### config.mk
export PLATFORM = asap7
export DESIGN_NAME = spi_bus_master
export DESIGN_NICKNAME = d
export VERILOG_FILES = /design/src/rtl/spi_bus_master.sv
export SDC_FILE = /design/constraint.sdc
export NUM_CORES = 1
export LEC_CHECK = 0
export BUFFER_PORTS_ARGS = -buffer_cell BUFx2_ASAP7_75t_R
export CORE_MARGIN = 2.5
export CORE_UTILIZATION = 45
export CORNER = BC
export CTS_CLUSTER_DIAMETER = 40
export DETAILED_ROUTE_END_ITERATION = 10
export GPL_TIMING_DRIVEN = 0
export PLACE_DENSITY_LB_ADDON = 0.3
export SETUP_SLACK_MARGIN = 30.0
export SYNTH_ARGS = -nofsm -noshare
export SYNTH_HDL_FRONTEND = slang
export SYNTH_SLANG_ARGS = --single-unit
### constraint.sdc
# times in ps, capacitances in fF
create_clock -name i_clk -period 511 [get_ports i_clk]
set_input_delay 76.65 -clock i_clk [delete_from_list [all_inputs] [get_ports i_clk]]
set_output_delay 76.65 -clock i_clk [all_outputs]
set_load 1 [all_outputs]
### src/rtl/spi_bus_master.sv
// spi_bus_master: mode-0 SPI word master with chip-select hold across bursts and a JTAG bus override
//
// Ports:
//   i_clk, i_rst          clock (rising edge) and synchronous active-high reset
//   i_start               start a transfer; taken only while o_busy is low
//   i_wdata, i_csSel,     word, chip-select index and CS-hold flag, latched when a start is taken
//   i_hold
//   i_release             drop a held chip select while idle
//   o_busy                transfer running, or JTAG owns the bus
//   o_done, o_rdata       one-cycle completion pulse and the received word
//   i_jtagSpiEn           JTAG takes the pins while high
//   i_jtagClk, i_jtagMosi, i_jtagCSn   pin values driven while JTAG owns the bus
//   o_spiCLK, o_spiMOSI,  SPI pins (SCLK idles low, MSB first)
//   i_spiMISO, o_spiCSn
module spi_bus_master #(
    parameter int DATA_W  = 8,
    parameter int CLK_DIV = 2,
    parameter int NUM_CS  = 2,
    localparam int CS_W   = (NUM_CS > 1) ? $clog2(NUM_CS) : 1
) (
    input  logic              i_clk,
    input  logic              i_rst,
    input  logic              i_start,
    input  logic [DATA_W-1:0] i_wdata,
    input  logic [CS_W-1:0]   i_csSel,
    input  logic              i_hold,
    input  logic              i_release,
    output logic              o_busy,
    output logic              o_done,
    output logic [DATA_W-1:0] o_rdata,
    input  logic              i_jtagSpiEn,
    input  logic              i_jtagClk,
    input  logic              i_jtagMosi,
    input  logic              i_jtagCSn,
    output logic              o_spiCLK,
    output logic              o_spiMOSI,
    input  logic              i_spiMISO,
    output logic [NUM_CS-1:0] o_spiCSn
);
    localparam int CNT_W = (CLK_DIV > 1) ? $clog2(CLK_DIV) : 1;
    localparam int BIT_W = $clog2(DATA_W);

    typedef enum logic [2:0] {IDLE, HELD, SETUP, HIGH, LOW, TAIL, DONE} stateT;

    stateT             state, nextState;
    logic [CNT_W-1:0]  divCnt;
    logic [BIT_W-1:0]  bitCnt;
    logic [DATA_W-1:0] txShift, rxShift;
    logic [CS_W-1:0]   csSelQ;
    logic              holdQ, divLast, bitLast, idleLike, accept, csActive;

    always_ff @(posedge i_clk) begin
        if (i_rst) state <= IDLE;
        else state <= nextState;
    end

    always_comb begin
        divLast   = divCnt == CNT_W'(CLK_DIV - 1);
        bitLast   = bitCnt == BIT_W'(DATA_W - 1);
        // DONE counts as idle so a start in the completion cycle is taken
        idleLike  = state == IDLE || state == HELD || state == DONE;
        accept    = idleLike && i_start && !i_jtagSpiEn;
        nextState = state;
        case (state)
            IDLE:    nextState = i_start ? SETUP : IDLE;
            HELD:    nextState = i_start ? SETUP : (i_release ? IDLE : HELD);
            SETUP:   nextState = divLast ? HIGH : SETUP;
            HIGH:    nextState = divLast ? (bitLast ? TAIL : LOW) : HIGH;
            LOW:     nextState = divLast ? HIGH : LOW;
            TAIL:    nextState = divLast ? DONE : TAIL;
            DONE:    nextState = i_start ? SETUP : (holdQ ? HELD : IDLE);
            default: nextState = IDLE;
        endcase
        if (i_jtagSpiEn) nextState = IDLE;
        // a held CS stays low through DONE so a burst sees no CS glitch
        csActive  = !idleLike || state == HELD || (state == DONE && holdQ);
        o_busy    = !idleLike || i_jtagSpiEn;
        o_done    = state == DONE;
        o_spiCLK  = i_jtagSpiEn ? i_jtagClk : (state == HIGH);
        o_spiMOSI = i_jtagSpiEn ? i_jtagMosi : (!idleLike && txShift[DATA_W-1]);
        o_spiCSn  = '1;
        if (i_jtagSpiEn) o_spiCSn[0] = i_jtagCSn;
        else for (int i = 0; i < NUM_CS; i++) o_spiCSn[i] = !(csActive && csSelQ == CS_W'(i));
    end

    always_ff @(posedge i_clk) begin
        if (i_rst) begin
            divCnt  <= '0;
            bitCnt  <= '0;
            txShift <= '0;
            rxShift <= '0;
            csSelQ  <= '0;
            holdQ   <= 1'b0;
            o_rdata <= '0;
        end else begin
            divCnt <= (nextState != state) ? '0 : divCnt + CNT_W'(1);
            if (accept) begin
                txShift <= i_wdata;
                csSelQ  <= i_csSel;
                holdQ   <= i_hold;
                bitCnt  <= '0;
            end
            if (state == HIGH && nextState == LOW) begin
                txShift <= {txShift[DATA_W-2:0], 1'b0};
                bitCnt  <= bitCnt + BIT_W'(1);
            end
            // MISO is captured on the edge that raises SCLK
            if (nextState == HIGH && state != HIGH) rxShift <= {rxShift[DATA_W-2:0], i_spiMISO};
            if (state == TAIL && nextState == DONE) o_rdata <= rxShift;
        end
    end
endmodule
# Word-level counts from Yosys, hierarchy flattened
# Index checks and enable logic that the tools add are counted.
[word_totals]
regBits = 33
output_inout_bits = 14
word_cells = 66
[op_classes]
add_sub_neg = 2
eq_ne = 12
mux = 20
bitwise_logic = 1
n_reduce_logical = 22
[op_table]
columns = ["operator", "n"]
rows = [
  ["3-bit one-hot mux with 7 select lines", 1],
  ["3-bit equality test (second input constant)", 6],
  ["8-bit two-way mux", 2],
  ["3-bit two-way mux", 5],
  ["3-bit by 2-bit equality test with 1-bit output (second input constant)", 3],
  ["1-bit logical AND", 9],
  ["1-bit two-way mux", 8],
  ["2-bit two-way mux", 4],
  ["1-bit logical OR", 5],
  ["1-bit logical NOT", 4],
  ["2-bit OR reduction", 2],
  ["3-bit by 1-bit adder with 3-bit output (second input constant)", 1],
  ["3-bit by 1-bit equality test with 1-bit output (second input constant)", 1],
  ["3-bit logical NOT", 1],
  ["3-bit by 2-bit inequality test with 1-bit output (second input constant)", 1],
  ["3-bit inequality test", 1],
  ["2-bit nonzero test", 1],
  ["1-bit adder (second input constant)", 1],
  ["1-bit inverter", 1],
]

# Depth between registers and ports, before layout
# Gate-level depths: netlist of the first run.
[depth]
word_depth = 9
mapped_depth = 8

# Worst setup path after synthesis of the first run
# No wires, ideal clock.
[synth_path]
path_type = "in2reg"
from = "input i_jtagSpiEn"
to = "register txShift[0]"
t_arrival_ps = 212.1
path_slack_ps = 288.8
path_stages = 6
path_cell_list = "BUFx2 -> OR5x1 -> NOR2x2 -> BUFx6f -> NOR2x1 -> OA211x2"
[synth_between]
elab_chain_len = 4
elab_cells_between_ends = 6
[synth_rtl]
columns = ["item", "line", "rtl"]
rows = [
  ["from (decl)", "31", "input logic i_jtagSpiEn,"],
  ["3-bit two-way mux", "74", "if (i_jtagSpiEn) nextState = IDLE;"],
  ["3-bit equality test", "103", "if (state == HIGH && nextState == LOW) begin"],
  ["1-bit logical AND", "103", ""],
  ["2-bit OR reduction (no source line)", "-", ""],
  ["to (signal assigned)", "98", "txShift <= i_wdata;"],
  ["to (signal assigned)", "104", "txShift <= {txShift[DATA_W-2:0], 1'b0};"],
  ["to (decl)", "48", "logic [DATA_W-1:0] txShift, rxShift;"],
]
# Parallel ways exist; a longest one is shown, timed or not.
# A chain may end at the register's enable or synchronous reset.

# Final worst setup path of the first run
[layout_path]
from = "register state[1]"
to = "output o_spiCSn[0]"
[layout_between]
elab_chain_len = 9
elab_cells_between_ends = 12
[layout_rtl]
columns = ["item", "line", "rtl"]
rows = [
  ["from (decl)", "45", "stateT state, nextState;"],
  ["from (signal assigned)", "54", "else state <= nextState;"],
  ["3-bit by 1-bit equality test with 1-bit output or 3-bit logical NOT (tied branches)", "61, 76", ""],
  ["1-bit logical OR (2 in a row)", "61", "idleLike = state == IDLE || state == HELD || state == DONE;"],
  ["1-bit logical NOT", "76", "csActive = !idleLike || state == HELD || (state == DONE && holdQ);"],
  ["1-bit logical OR", "76", ""],
  ["1-bit logical OR (*)", "76", ""],
  ["1-bit logical AND (*)", "83", "else for (int i = 0; i < NUM_CS; i++) o_spiCSn[i] = !(csActive && csSelQ == CS_W'(i));"],
  ["1-bit logical NOT (*)", "83", ""],
  ["1-bit two-way mux (*)", "82", "if (i_jtagSpiEn) o_spiCSn[0] = i_jtagCSn;"],
  ["to (decl)", "38", "output logic [NUM_CS-1:0] o_spiCSn"],
]
# Every way passes the cells marked *; elsewhere a longest branch is shown, timed or not.

==> results of run 1 <==
worst max-delay path, stage by stage (launching register included):
cell	delay [ps]
DFFHQNx1	48
BUFx6f	21
AND2x2	19
AO21x1	16
AND2x2	15
OR3x1	20
OA21x2	12
BUFx2	14
cells by family (layout without fill, tap and decap cells):
family                    after synthesis  in the layout  share of synthesized area (%)
AOI/OAI and AO/OA                      64             64                           31.6
and+or+nand+nor                        54             54                           19.5
buffers and inverters                  46             86                           10.7
DFF                                    33             33                           37.5
xor gates and xnor gates                1              1                          0.625
layer usage:
layer / up-vias / GRT usage (%) / part of all wire, % / wire, um
M1: 764 / - / - / -
M3: 74 / 6.49 / 45 / 221
M5: 0 / 1.91 / 6.4 / 31
M6: 0 / 0 / 0 / 0
M2: 985 / 8.00 / 41 / 199
M7: - / 0 / 0 / 0
M4: 26 / 1.83 / 7.4 / 36
power breakdown:
part,leakage [nW],switching [mW],internal [mW]
Combinational,12.9,0.0117,0.0108
Clock,0.397,0.0335,0.0214
Sequential,5.42,0.00197,0.0997
flip-flops by register name, indices dropped and copies added (netlist names):
name / count
rxShift: 8
divCnt: 1
holdQ: 1
o_rdata: 8
csSelQ: 1
txShift: 8
bitCnt: 3
state: 3
placed cells by master (no fill, tap or decap), drive strengths merged, types with 7 or more instances in the layout:
cell type  Yosys  routed
AOI21         11      11
DFFHQN        33      33
NOR2           7       7
INV           33      34
BUF           13      52
NAND2         12      12
AOI22          7       7
OA211         23      23
OR3           15      15
AOI211         8       8
worst paths after layout:
path,to,slack [ps],cells after the start
worst min register to register,rxShift[7]$_SDFFE_PP0P_,42,1
worst max register to register,rxShift[3]$_SDFFE_PP0P_,301,6
worst max-delay path,o_spiCSn[0],230,7
worst min-delay path,rxShift[7]$_SDFFE_PP0P_,42,1
area by class of cell:
type	instances	area, sq um	area share (%)
plain buffers	13	1.28	4.25
clock buffers	7	0.554	1.83
clock inverters	1	0.0729	0.241
inverters	33	1.47	4.88
multi-input cells	119	13.3	44.0
flip-flops and latches	33	9.62	31.9
well taps	54	1.57	5.21
repair buffers	32	2.33	7.73
==> impl_metrics.yaml, run 1 <==
yosys:
  synthCells: 198
  netlist_top_cells_count: "DFFHQNx1 (33), INVx1 (32), OA211x2 (23), OR3x1 (15), NAND2x1 (12)"
  synth_fp_nets: 217
  avgSynthCellArea_sq_um: 0.130
  synth-main-ff-cell: "DFFHQNx1"
  synth_most_common_cell: "DFFHQNx1"
  yosys-top-cells-area: "DFFHQNx1 (38%), OA211x2 (10%), AOI211x1 (5.5%)"
  synth_cell_types: 29
  ys_ff_latch: 33
  yosysSeqAreaShare_pct: 37.5
  ys_warn_count: 1
  synth_area_sq_um: 25.7
  synth_area_leader_cell: "DFFHQNx1"
  synthArstFlopShare_pct: 0
  synth_top_area_share_pct: 37.5
cells_and_area:
  nFillCells: 323
  final_util_pct: 55.2
  nets: 256
  finalInstanceArea_sq_um: 30.2
  num_antenna_cells: 0
  final_cells: 292
  area_delta_synth_final_pct: 17.7
  drive_gt1_share_pct: 39.1
global_routing:
  grt_start_max_net_pins: 11
  grt_pass1_vias: 1672
  grt_usage_pct: 3.72
  grt_pass1_wl_um: 781
  grt_overflow_total: 0
floorplanning:
  design.die.area_sq_um: 158
  io_pins: 33
  die_h_um: 12.6
  core-area_sq_um: 54.7
  initial_core_util_pct: 46.9
  num_rows: 27
  die_w_um: 12.6
detailed_routing:
  drt_first_pass_iters: 3
  vias: 1849
  viasPerCell: 6.33
  routed_wl_um: 488
  route.detailed.drc: 0
  drt-wirelength-per-cell_um: 1.67
  postRouteAntennaNets: 0
  drt-initial-drc-count: 67
setup_path:
  path_class: "reg2out"
  cp-startpoint: "state[1]$_SDFF_PP0_"
  cp_max_fo: 10
  cp-start-kind: "flop"
  crit-reg2reg-launch: "state[1]$_SDFF_PP0_"
  worstPathRequired_ps: 434
  end_kind: "output port"
  arrival_ps: 204
clocking:
  worstSkewPairLatency_ps: 37
  ctsResizeCount: 0
  cts.sinks: 33
  post-cts-setup-buffer-count: 0
  htreeDepth: 2
  clock_path_buffers: 2
  numCtsBuffers: 5
  cts_tree: "built"
  clockRootBuffer: "BUFx2"
  clk_pin_slew_ps: 23
  ctsHoldBuffers: 0
min_path:
  hold_start: "rxShift[7]$_SDFFE_PP0P_"
  worstHoldPathType: "reg2reg"
pwr:
  power_mw: 0.179
  p_per_area_nw_per_um2: 5930
  p_leak_nw: 18.7
  peakVddDrop_v: 0.00139
placement:
  placedCellCount: 284
  port_buffers: 32
  placed_area_sq_um: 29.6
  hpwl_um: 368
  post-place-ws_ps: 263
  gp_congestion: 0.530
timing:
  relSlewSlack_pct: 75.2
  setup_ws_ps: 230
  period_share_pct: 55.0
  fmax_mhz: 3560
  hold_viol: 0
  final_max_slew_viol_count: 0
  setup_viol: 0
  tns_ps: 0
  skew_ps: 2.83
  rsz0062_at_grt: "false"
  hold_slack_ps: 41.6
  fin_crit_ps: 281
  worstMarginPinSlew_ps: 79.4
status:
  status: "finished, final reports clean"
flow_run:
  cap_violations: 0
(Power assumes the default switching activity.)
==> run 2, diff against run 1 <==
Clock period 511 ps to 267 ps, I/O delays scaled along.
==> impl_metrics.yaml, run 2 (synthesis results as in run 1) <==
clocking:
  htreeDepth: 2
  cts_tree: "built"
  clk_pin_slew_ps: 23
  numCtsBuffers: 5
  clockRootBuffer: "BUFx2"
  clock_path_buffers: 2
  ctsHoldBuffers: 0
  cts.sinks: 33
  worstSkewPairLatency_ps: 37
global_routing:
  grt_pass1_vias: 1688
  grt_overflow_total: 0
  grt_start_max_net_pins: 11
  grt_pass1_wl_um: 787
  grt_usage_pct: 3.74
setup_path:
  cp_max_fo: 9
  worst_path_largest_cell_delay_ps: 40
  cp_top_family: "simple AND/OR/NAND/NOR gates"
  cp-start-kind: "flop"
  arrival_ps: 188
  worstPathRequired_ps: 227
  slowest_stage: "DFFHQNx1"
  crit_chain: "BUFx6f > AND2x4 > AO21x1 > AND2x2 > OR3x1 > OA21x2 > BUFx2"
  end_kind: "output port"
  path_buf_inv: 2
  path_class: "reg2out"
cells_and_area:
  layout_common_cells: "BUFx2 (44), DFFHQNx1 (33), INVx1 (32)"
  num_antenna_cells: 0
  drive_gt1_share_pct: 40.5
  final_common_cell: "BUFx2"
  area_delta_synth_final_pct: 19.5
  final_util_pct: 56.0
  nFillCells: 321
  nets: 260
  reg_top3: "o_rdata: 8 flops, rxShift: 8 flops, txShift: 8 flops"
timing:
  hold_slack_ps: 14.8
  hold_viol: 0
  fmax_mhz: 4390
  fin_crit_ps: 228
  tns_ps: 0
  skew_ps: 2.80
  period_share_pct: 85.4
  relSlewSlack_pct: 75.3
  rsz0062_at_grt: "false"
  setup_viol: 0
  worstMarginPinSlew_ps: 79.0
  final_max_slew_viol_count: 0
detailed_routing:
  routed_wl_um: 491
  wl_m4_um: 38
  drt-initial-drc-count: 81
  drt_first_pass_iters: 3
  postRouteAntennaNets: 0
  drt-wirelength-per-cell_um: 1.66
  vias: 1867
  wl_m2_um: 199
  route.detailed.drc: 0
  viasPerCell: 6.31
  wl_m3_um: 221
floorplanning:
  io_pins: 33
  core-area_sq_um: 54.7
  die_w_um: 12.6
  die_h_um: 12.6
  num_rows: 27
  design.die.area_sq_um: 158
  initial_core_util_pct: 46.9
flow_run:
  cap_violations: 0
status:
  status: "finished, final reports clean"
placement:
  gp_congestion: 0.530
  hpwl_um: 368
  port_buffers: 32
pwr:
  power_mw: 0.344
  p_per_area_nw_per_um2: 11200
  peakVddDrop_v: 0.00273
  p_leak_nw: 19.4
min_path:
  worstHoldPathType: "in2reg"
-- run 2: cell count changes in the layout (fill, tap and decap cells not counted) --
cell,before,now
AND2x2,5,4
AND2x4,1,2
BUFx3,3,7
NOR2x1,6,5
NOR2x2,1,2
-- run 2: where the power goes --
group / leakage [nW] / internal [mW] / switching (mW)
Sequential: 5.42 / 0.191 / 0.00361
Clock: 0.397 / 0.0409 / 0.0645
Combinational: 13.6 / 0.0215 / 0.0228
Total: 19.4 / 0.253 / 0.0909
-- run 2: metrics by stage --
step                instances  area, sq um  worst slack, ps
floorplan                 198         25.7             73.9
global placement          284         29.6             57.4
detailed placement        284         29.6             57.1
CTS                       294         30.4             33.9
global route              296         30.7             31.8
finish                    296         30.7             39.0
-- run 2: cell type report --
cell class              count  area, sq um  share of cell area (%)
clock inverters             1       0.0729                   0.238
well taps                  54         1.57                    5.14
plain buffers              13         1.28                    4.18
repair buffers             36         2.68                    8.75
inverters                  33         1.47                    4.80
clock buffers               7        0.554                    1.81
multi-input cells         119         13.4                    43.7
flip-flops and latches     33         9.62                    31.4
-- run 2: timing repair --
item                                   CTS  global route
setup endpoints to repair                1             1
endpoints found under the hold margin    0             0
setup buffers                            2             2
resized for setup                        0             2
-- run 2: path summary, 6_finish.rpt --
path	cells after the start	slack, ps	to	from
hold reg to reg	1	42	rxShift[7]$_SDFFE_PP0P_	rxShift[7]$_SDFFE_PP0P_
hold / removal	3	15	txShift[5]$_SDFFE_PP0P_	i_wdata[5]
setup / recovery	7	39	o_spiCSn[0]	state[2]$_SDFF_PP0_
setup reg to reg	7	46	rxShift[4]$_SDFFE_PP0P_	state[1]$_SDFF_PP0_
-- run 2: tightest hold or removal path: cells and delay by family --
family	cells	cell delay [ps]
AOI/OAI and AO/OA	2	14
buffers and inverters	1	11
-- run 2: routing by layer --
layer  up-vias  part of all wire, %  global-route usage, %
M7           -                    0                      0
M6           0                    0                      0
M5           0                  6.3                   1.91
M4          26                  7.7                   1.83
M3          82                   45                   6.57
M2         987                   41                   8.05
M1         772                    -                      -
